**src/rtl/stopwatch_ctrl_mc.sv**
```systemverilog
// Multi-channel stopwatch controller: per-channel run/pause/expire FSM.
// Define STOPWATCH_AUTO_RELOAD_EN for repeating count-down timers.
module stopwatch_ctrl_mc #(
  parameter int NUM_CH       = 2,
  parameter int SEL_W        = 1,
  parameter int ALARM_CYCLES = 100000000,
  parameter int ALARM_W      = 27
) (
  input  logic              clock,
  input  logic              reset,
  input  logic              start_button,
  input  logic              stop_button,
  input  logic              clear_button,
  input  logic              lap_button,
  input  logic              mode_toggle,
  input  logic [SEL_W-1:0]  ch_sel,
  input  logic [NUM_CH-1:0] at_zero,
  output logic [NUM_CH-1:0] running,
  output logic [NUM_CH-1:0] direction,
  output logic [NUM_CH-1:0] clear_pulse,
  output logic [NUM_CH-1:0] lap_hold,
  output logic [NUM_CH-1:0] alarm,
  output logic [NUM_CH-1:0] load_pulse
);

  localparam logic [1:0] S_IDLE    = 2'd0;
  localparam logic [1:0] S_RUN     = 2'd1;
  localparam logic [1:0] S_PAUSED  = 2'd2;
  localparam logic [1:0] S_EXPIRED = 2'd3;

  localparam logic [ALARM_W-1:0] LP_ALARM = ALARM_W'(ALARM_CYCLES);

`ifdef STOPWATCH_AUTO_RELOAD_EN
  localparam logic LP_RELOAD = 1'b1;
`else
  localparam logic LP_RELOAD = 1'b0;
`endif

  logic [4:0] r_btn_q;
  logic [4:0] w_btn;
  logic [4:0] w_press;
  logic       w_sel_ok;
  logic       w_clr;
  logic       w_stp;
  logic       w_sta;
  logic       w_lap;
  logic       w_mod;

  assign w_btn   = {mode_toggle, lap_button, clear_button,
                    stop_button, start_button};
  assign w_press = w_btn & ~r_btn_q;

  // Only the highest-priority press is acted on in a cycle.
  assign w_clr = w_press[2];
  assign w_stp = w_press[1] & ~w_press[2];
  assign w_sta = w_press[0] & ~|w_press[2:1];
  assign w_lap = w_press[3] & ~|w_press[2:0];
  assign w_mod = w_press[4] & ~|w_press[3:0];

  assign w_sel_ok = 32'(ch_sel) < NUM_CH;

  always_ff @(posedge clock or posedge reset) begin
    if (reset) r_btn_q <= '0;
    else       r_btn_q <= w_btn;
  end

  for (genvar g = 0; g < NUM_CH; g++) begin : g_ch
    logic [1:0]         r_state;
    logic               r_mode_down;
    logic               r_run;
    logic               r_dir;
    logic               r_clr;
    logic               r_lap;
    logic               r_alm;
    logic               r_load;
    logic [ALARM_W-1:0] r_cnt;
    logic               w_hit;
    logic               w_zero_run;
    logic               w_expire;
    logic               w_reload;

    assign w_hit      = w_sel_ok && (32'(ch_sel) == g);
    assign w_zero_run = (r_state == S_RUN) && !r_dir && at_zero[g];
    assign w_expire   = w_zero_run & ~LP_RELOAD;
    assign w_reload   = w_zero_run & LP_RELOAD;

    always_ff @(posedge clock or posedge reset) begin
      if (reset) begin
        r_state     <= S_IDLE;
        r_mode_down <= 1'b0;
        r_run       <= 1'b0;
        r_dir       <= 1'b1;
        r_clr       <= 1'b0;
        r_lap       <= 1'b0;
        r_alm       <= 1'b0;
        r_load      <= 1'b0;
        r_cnt       <= '0;
      end else begin
        r_clr  <= 1'b0;
        r_load <= w_reload;
        if (w_expire) begin
          r_state <= S_EXPIRED;
          r_run   <= 1'b0;
          r_cnt   <= '0;
          r_alm   <= 1'b1;
        end else begin
          case (r_state)
            S_IDLE, S_PAUSED: begin
              if (w_hit && w_clr) begin
                r_clr   <= 1'b1;
                r_lap   <= 1'b0;
                r_state <= S_IDLE;
              end else if (w_hit && w_sta) begin
                if (!(r_mode_down && at_zero[g])) begin
                  r_state <= S_RUN;
                  r_run   <= 1'b1;
                  r_dir   <= ~r_mode_down;
                end
              end else if (w_hit && w_mod) begin
                r_mode_down <= ~r_mode_down;
              end
            end
            S_RUN: begin
              r_alm <= w_reload;
              if (w_hit && w_stp) begin
                r_state <= S_PAUSED;
                r_run   <= 1'b0;
              end else if (w_hit && w_lap) begin
                r_lap <= ~r_lap;
              end
            end
            default: begin
              // Alarm counter saturates; the channel waits for an acknowledge.
              if (r_cnt != LP_ALARM) begin
                r_cnt <= r_cnt + 1'b1;
                r_alm <= (r_cnt + 1'b1) < LP_ALARM;
              end
              if (w_hit && w_clr) begin
                r_clr   <= 1'b1;
                r_alm   <= 1'b0;
                r_lap   <= 1'b0;
                r_state <= S_IDLE;
              end else if (w_hit && (w_stp || w_sta)) begin
                r_alm   <= 1'b0;
                r_state <= S_PAUSED;
              end
            end
          endcase
        end
      end
    end

    assign running[g]     = r_run;
    assign direction[g]   = r_dir;
    assign clear_pulse[g] = r_clr;
    assign lap_hold[g]    = r_lap;
    assign alarm[g]       = r_alm;
    assign load_pulse[g]  = r_load;
  end

endmodule

```
**config.mk**
```make
export PLATFORM = ihp-sg13g2
export DESIGN_NAME = stopwatch_ctrl_mc
export DESIGN_NICKNAME = d
export VERILOG_FILES = /design/src/rtl/stopwatch_ctrl_mc.sv
export SDC_FILE = /design/constraint.sdc
export NUM_CORES = 1
export LEC_CHECK = 0
export BUFFER_PORTS_ARGS = -buffer_cell sg13g2_buf_1
export CAP_MARGIN = 20
export CORE_UTILIZATION = 45
export DETAILED_ROUTE_END_ITERATION = 7
export SLEW_MARGIN = 20
export SYNTH_ARGS = -nofsm -noshare
export SYNTH_HDL_FRONTEND = slang
export SYNTH_SLANG_ARGS = --single-unit
```
**constraint.sdc**
```tcl
create_clock -name clock -period 3.7 [get_ports clock]
set_input_delay 0.37 -clock clock [delete_from_list [all_inputs] [get_ports clock]]
set_output_delay 0.37 -clock clock [all_outputs]
set_load 0.02 [all_outputs]
```
==> impl_metrics.json, run 1 <==
{
  "grt_first_pass_wirelength_um": 22200,
  "syn_area_per_cell_um2": 15.1,
  "min_from": "start_button",
  "wirelength_um": 13200,
  "grt_overflow_total": 0,
  "final_max_slew_viol_count": 0,
  "core_area_um2": 16900,
  "period_minus_slack_ns": 1.90,
  "hp-class": "input port to flop",
  "dr.pass1.iters": 4,
  "nWellTaps": 0,
  "io_buffers": 19,
  "ys_seq_area_frac": 0.467,
  "cts_tree": "built",
  "crit-reg2reg-launch": "g_ch[1].r_cnt[2]$_DFFE_PP0P_",
  "r2r-end": "g_ch[1].r_cnt[16]$_DFFE_PP0P_",
  "whs_path_depth": 1,
  "grt.total_usage": 0.0674,
  "clk_path_buf_depth": 2,
  "p_int_uw": 2020,
  "pwr-share-comb": 0.166,
  "boundaryPins": 22,
  "cts_buffers": 17,
  "antenna_found_initial": 0,
  "syn_area_um2": 7860,
  "drive_gt1_frac": 0.0462,
  "relSlewSlack": 0.810,
  "required_ns": 3.90,
  "yosysUniqueCellTypes": 34,
  "place_inst": 519,
  "start_kind": "flop",
  "cts_resized": 0,
  "drv_cap": 0,
  "p_switching_uw": 679,
  "area_growth_pct": 4.61,
  "placed_area_um2": 7810,
  "clkLatencyLatePin_ns": 0.33,
  "grt_max_degree": 17,
  "viasPerCell": 6.75,
  "dr_total_vias": 3653,
  "critPathArrivalTime_ns": 2.10,
  "yosys_warnings": 1,
  "clock-sinks": 75,
  "worst-path-max-fanout": 7,
  "hold_viol_final": 0,
  "muxShareOfSynthArea": 0.0210,
  "ir_worst_vdd_v": 0.00485,
  "pwr-share-clk": 0.203,
  "r2r_slack_ns": 1.80,
  "leakagePower_uw": 0.578,
  "die_w_um": 167,
  "drv_fanout": 1,
  "endpoint_kind": "flop",
  "setup.worst_path.class": "flop to flop",
  "root_buffer": "buf_4",
  "gp_congestion": 0.501,
  "p_per_area_nw_per_um2": 329,
  "synth_cells": 520,
  "ys_seq_elements": 75,
  "rows": 34,
  "synth_xor_area_frac": 0.0388,
  "num_antenna_cells": 0,
  "skew_ns": 0.00759,
  "rr_worst_depth": 7,
  "fin_tns_setup_ns": 0,
  "layout.cells.non_filler": 541,
  "post-cts-setup-buffers": 0,
  "postCtsHoldBufs": 0,
  "setup_viol": 0,
  "grt_pass1_vias": 3678,
  "rsz0062_at_grt": "false",
  "p_seq_frac": 0.631,
  "hold_path_end": "r_btn_q[0]$_DFF_PP0_",
  "synth_comb_area_leader": "simple AND/OR/NAND/NOR gates",
  "drc": 0,
  "p_sw_frac": 0.251,
  "ant_nets": 0,
  "worstMarginPinSlew_ns": 0.477,
  "wl_per_cell_um": 24.3,
  "finalInstanceArea_um2": 8230,
  "nets": 548,
  "fin_crit_sh": 0.514,
  "fmax_ghz": 0.526,
  "dp_hpwl_um": 9890,
  "cts_max_level": 4,
  "first_iter_violations": 231,
  "violations": "fanout limit",
  "initial_utilization": 0.465,
  "status": "complete, but fails checks",
  "synth_compound_area_frac": 0.108,
  "die-area_um2": 28000,
  "synthSimpleGateAreaFrac": 0.298,
  "die_y_um": 167,
  "clk_pin_slew_worst_paths_ns": 0.03
}
[power groups by stage]
stage / Sequential (µW) / Combinational [µW] / Clock, µW
after global routing: 1740 / 512 / 597
after detailed placement: 1720 / 447 / 0
after floorplan: 1640 / 421 / 0
after CTS: 1710 / 452 / 564
final: 1710 / 450 / 548
after global placement: 1710 / 436 / 0
[kinds of logic after synthesis]
group	count (synthesis)
xor gates and xnor gates	21
muxes	9
AOI/OAI and AO/OA	89
other	1
DFF	75
buffers and inverters	70
and+or+nand+nor	255
[sequential cells by signal, indices dropped and copies added (netlist names)]
register,count
g_ch.r_mode_down,2
g_ch.r_clr,2
g_ch.r_lap,2
g_ch.r_dir,2
g_ch.r_alm,2
g_ch.r_run,2
g_ch.r_cnt,54
r_btn_q,5
g_ch.r_state,4
[synth_stat cells (all sizes together)]
cell type,count,share of area
nor4,20,0.030
nor3,30,0.037
a21oi,21,0.024
nor2b,10,0.012
buf,47,0.050
tielo,1,0.00092
nand4,17,0.024
dfrbpq,75,0.47
nand3b,2,0.0032
a21o,9,0.015
o21ai,56,0.065
xnor2,19,0.035
and4,4,0.0074
a221oi,2,0.0037
and3,5,0.0081
nand3,28,0.032
or2,6,0.0072
or3,3,0.0048
or4,9,0.017
inv,23,0.016
mux2,9,0.021
nand2b,8,0.0092
nand2,65,0.060
and2,8,0.0092
nor2,40,0.037
a22oi,1,0.0014
xor2,2,0.0037
[how the worst max path moves through the flow]
stage	from	to	slack, ns	cells after the start
after floorplan	reset	g_ch[0].r_alm$_DFFE_PP0P_	1.82	1
after global placement	g_ch[1].r_cnt[2]$_DFFE_PP0P_	g_ch[1].r_cnt[16]$_DFFE_PP0P_	1.89	7
after detailed placement	g_ch[1].r_cnt[2]$_DFFE_PP0P_	g_ch[1].r_cnt[16]$_DFFE_PP0P_	1.80	7
after CTS	g_ch[1].r_cnt[2]$_DFFE_PP0P_	g_ch[1].r_cnt[16]$_DFFE_PP0P_	1.80	7
after global routing	g_ch[1].r_cnt[2]$_DFFE_PP0P_	g_ch[1].r_cnt[16]$_DFFE_PP0P_	1.58	7
final	g_ch[1].r_cnt[2]$_DFFE_PP0P_	g_ch[1].r_cnt[16]$_DFFE_PP0P_	1.80	7
[area by class of cell]
type,count,area (µm²)
clock buffers,17,392
clock inverters,5,27.2
fillers,982,8680
inverters,23,125
multi-input cells,374,3670
flip-flops and latches,75,3670
tie cells,2,14.5
repair buffers,45,328
[cells in the final DEF, fill, tap and decap left out, types with 2 or more instances in the layout]
cell type	n
dfrbpq_1	75
a21oi_1	21
nor4_2	2
nand2b_1	8
xor2_1	2
xnor2_1	19
nand2_1	65
buf_1	44
inv_1	28
and2_1	8
and4_1	4
nor3_2	3
a21o_1	9
nand4_1	17
tielo	2
buf_8	16
or4_1	9
nor3_1	27
nor2_1	40
mux2_1	8
nor4_1	18
nand3b_1	2
and3_1	5
or3_1	3
a221oi_1	2
nor2b_1	10
or2_1	5
nand3_1	28
o21ai_1	56
[metrics by stage]
step | hold slack (ns) | util | worst slack [ns] | total power, µW
after floorplan | 0.268 | - | 1.82 | 2060
after global placement | 0.281 | 0.462 | 1.89 | 2150
after detailed placement | 0.285 | 0.462 | 1.80 | 2160
after CTS | 0.111 | 0.487 | 1.80 | 2720
after global routing | 0.0996 | 0.487 | 1.58 | 2850
final | 0.131 | 0.487 | 1.80 | 2700
[routing by layer]
| layer | track usage | share of wire | routed length [µm] |
|---|---|---|---|
| Metal4 | 0.000652 | 0.039 | 510 |
| Metal3 | 0.110 | 0.46 | 6050 |
| Metal2 | 0.165 | 0.50 | 6560 |
| Metal5 | 0 | 0.0033 | 43 |
[worst max-delay path: stages, from the launching register on]
cell and delay [ns]:
dfrbpq_1 0.23, or2_2 0.15, nor4_1 0.24, nand4_1 0.38, a21oi_1 0.40, buf_1 0.22, a21oi_1 0.07, o21ai_1 0.09
(Power assumes the default switching activity.)
==> run 2: changes to the inputs <==
- PLACE_DENSITY: default -> 0.65
- clock period: 3.7 -> 1.74 ns (I/O delays scaled with it)
==> run 2 against run 1 <==
Register-to-register slack worse by 1.7 ns. Critical path type unchanged. Clock skew is 0.0030 ns lower. Die area stayed put. Clock power is 110% higher. Design area is 2.6% higher. Critical endpoint is now g_ch[0].r_cnt[10]$_DFFE_PP0P_. Non-clock buffer count is 20 higher. The run still ends with fanout limit unresolved. Final cell count is 3.7% higher.
==> impl_metrics.json, run 2 (synthesized netlist as in run 1, its figures left out) <==
{
  "status": "complete, but fails checks",
  "violations": "fanout limit",
  "clk_path_buf_depth": 2,
  "p_per_area_nw_per_um2": 685,
  "clk_pin_slew_worst_paths_ns": 0.03,
  "die_y_um": 167,
  "root_buffer": "buf_4",
  "fin_tns_setup_ns": 0,
  "layout.cells.non_filler": 561,
  "wl_metal2_um": 6930,
  "skew_ns": 0.00461,
  "whs_path_depth": 4,
  "biggestRegsByFlops": "g_ch.r_cnt (54), r_btn_q (5), g_ch.r_state (4)",
  "nets": 568,
  "num_antenna_cells": 0,
  "rsz0062_at_grt": "false",
  "place_inst": 533,
  "clock-sinks": 75,
  "layout_common_cells": "dfrbpq_1 (75), nand2_1 (65), o21ai_1 (56), buf_1 (56), nor2_1 (40)",
  "max_flop_register": "g_ch.r_cnt",
  "postLayoutSetupSlackWorst_ns": 0.133,
  "crit_path_max_incr_delay_ns": 0.30,
  "hp-class": "input port to flop",
  "mostFrequentLayoutCell": "dfrbpq_1",
  "antenna_found_initial": 0,
  "period_minus_slack_ns": 1.61,
  "wirelength_um": 13700,
  "rr_worst_depth": 7,
  "grt_overflow_total": 0,
  "first_iter_violations": 281,
  "ant_nets": 0,
  "crit_slowest_cell": "nand4_1",
  "fillers": 990,
  "placed_area_um2": 7920,
  "die_w_um": 167,
  "path_delay_family": "simple AND/OR/NAND/NOR gates",
  "min_from": "at_zero[0]",
  "worst-path-max-fanout": 8,
  "finalInstanceArea_um2": 8440,
  "fin_crit_sh": 0.924,
  "dr.pass1.iters": 4,
  "crit-reg2reg-launch": "g_ch[0].r_cnt[14]$_DFFE_PP0P_",
  "multi_input_area_um2": 3680,
  "worstMarginPinSlew_ns": 0.363,
  "drc": 0,
  "wl_metal4_um": 568,
  "ir_worst_vdd_v": 0.0120,
  "boundaryPins": 22,
  "r2r-end": "g_ch[0].r_cnt[10]$_DFFE_PP0P_",
  "wl_per_cell_um": 24.4,
  "relSlewSlack": 0.855,
  "area_growth_pct": 7.38,
  "grt_max_degree": 17,
  "dp_slack_ns": 0.0684,
  "fmax_ghz": 0.622,
  "cts_max_level": 4,
  "die-area_um2": 28000,
  "drive_gt1_frac": 0.0517,
  "final_max_slew_viol_count": 0,
  "viasPerCell": 6.55,
  "drv_fanout": 1,
  "required_ns": 1.93,
  "core_area_um2": 16900,
  "metal3_length_um": 6220,
  "nWellTaps": 0,
  "largest_register_ffs": 54,
  "endpoint_kind": "flop",
  "r2r_slack_ns": 0.13,
  "grt.total_usage": 0.0707,
  "hold_path_end": "g_ch[0].r_state[0]$_DFFE_PP0P_",
  "setup.worst_path.class": "flop to flop",
  "dr_total_vias": 3675,
  "initial_utilization": 0.465,
  "critPathArrivalTime_ns": 1.80,
  "dp_hpwl_um": 10300,
  "cts_tree": "built",
  "critPathBufInv": 2,
  "seq_area_um2": 3670,
  "rows": 34,
  "clkLatencyLatePin_ns": 0.33,
  "io_buffers": 19,
  "gp_congestion": 0.485,
  "grt_first_pass_wirelength_um": 23200,
  "setup_viol": 0,
  "grt_pass1_vias": 3760,
  "cts_buffers": 17,
  "leakagePower_uw": 0.565,
  "drv_cap": 0,
  "start_kind": "flop",
  "cp_cell_sequence": "nand4_1 > buf_1 > or4_1 > a21oi_1 > buf_1 > o21ai_1 > o21ai_1",
  "hold_viol_final": 0,
  "hold_slack_ns": 0.140
}
-- run 2: cell types whose count changed in the layout (fill, tap and decap cells not counted) --
cell | previous run | this run
buf_1 | 44 | 56
buf_2 | 1 | 2
buf_4 | 1 | 3
dlygate4sd3_1 | 0 | 5
nor4_1 | 18 | 17
nor4_2 | 2 | 3
-- run 2: layer usage --
| layer | up-vias | track usage | share of wire |
|---|---|---|---|
| Metal2 | 1655 | 0.181 | 0.51 |
| Metal4 | 0 | 0 | 0.041 |
| Metal5 | - | 0 | 0 |
| Metal3 | 91 | 0.110 | 0.45 |
| Metal1 | 1929 | - | - |
-- run 2: what timing repair did --
| action | in CTS | in global routing |
|---|---|---|
| setup endpoints to repair | 0 | 7 |
| gates resized for setup | 0 | 1 |
| hold buffers | 5 | 0 |
| endpoints found under the hold margin | 5 | 0 |
| setup buffers | 0 | 1 |
-- run 2: worst reg2reg max path: cells and delay by family, from the launching register on --
family                 cells  stage delay (ns)
AND/OR/NAND/NOR            2             0.57
flip-flops                 1             0.22
buffers and inverters      2             0.35
AO/OA/AOI/OAI              3             0.32
-- run 2: final cells by class --
class / instances / area share
Multi-Input combinational cell: 374 / 0.435
Sequential cell: 75 / 0.435
Timing Repair Buffer: 65 / 0.0634
Clock buffer: 17 / 0.0464
Inverter: 23 / 0.0148
Clock inverter: 5 / 0.00322
Tie cell: 2 / 0.00172
-- run 2: report_power, final --
group | switching, µW | total [µW] | internal [µW]
Sequential | 459 | 3640 | 3180
Combinational | 542 | 978 | 436
Clock | 461 | 1160 | 700
-- run 2: stage by stage --
step / power (µW) / util
2_1_floorplan: 4370 / -
3_3_place_gp: 4570 / 0.468
3_5_place_dp: 4620 / 0.468
4_1_cts: 5810 / 0.498
5_1_grt: 6090 / 0.500
6_report: 5780 / 0.500
-- run 2: worst max path at each step --
stage / to / depth (start not counted) / startpoint / slack [ns]
floorplan: g_ch[0].r_alm$_DFFE_PP0P_ / 1 / reset / 0.05
global placement: g_ch[0].r_cnt[8]$_DFFE_PP0P_ / 8 / g_ch[0].r_cnt[22]$_DFFE_PP0P_ / 0.19
detailed placement: g_ch[0].r_cnt[12]$_DFFE_PP0P_ / 8 / g_ch[0].r_cnt[21]$_DFFE_PP0P_ / 0.07
CTS: g_ch[0].r_cnt[10]$_DFFE_PP0P_ / 8 / g_ch[0].r_cnt[22]$_DFFE_PP0P_ / 0.05
global route: g_ch[0].r_cnt[10]$_DFFE_PP0P_ / 7 / g_ch[0].r_cnt[14]$_DFFE_PP0P_ / 0.007
finish: g_ch[0].r_cnt[10]$_DFFE_PP0P_ / 7 / g_ch[0].r_cnt[14]$_DFFE_PP0P_ / 0.13
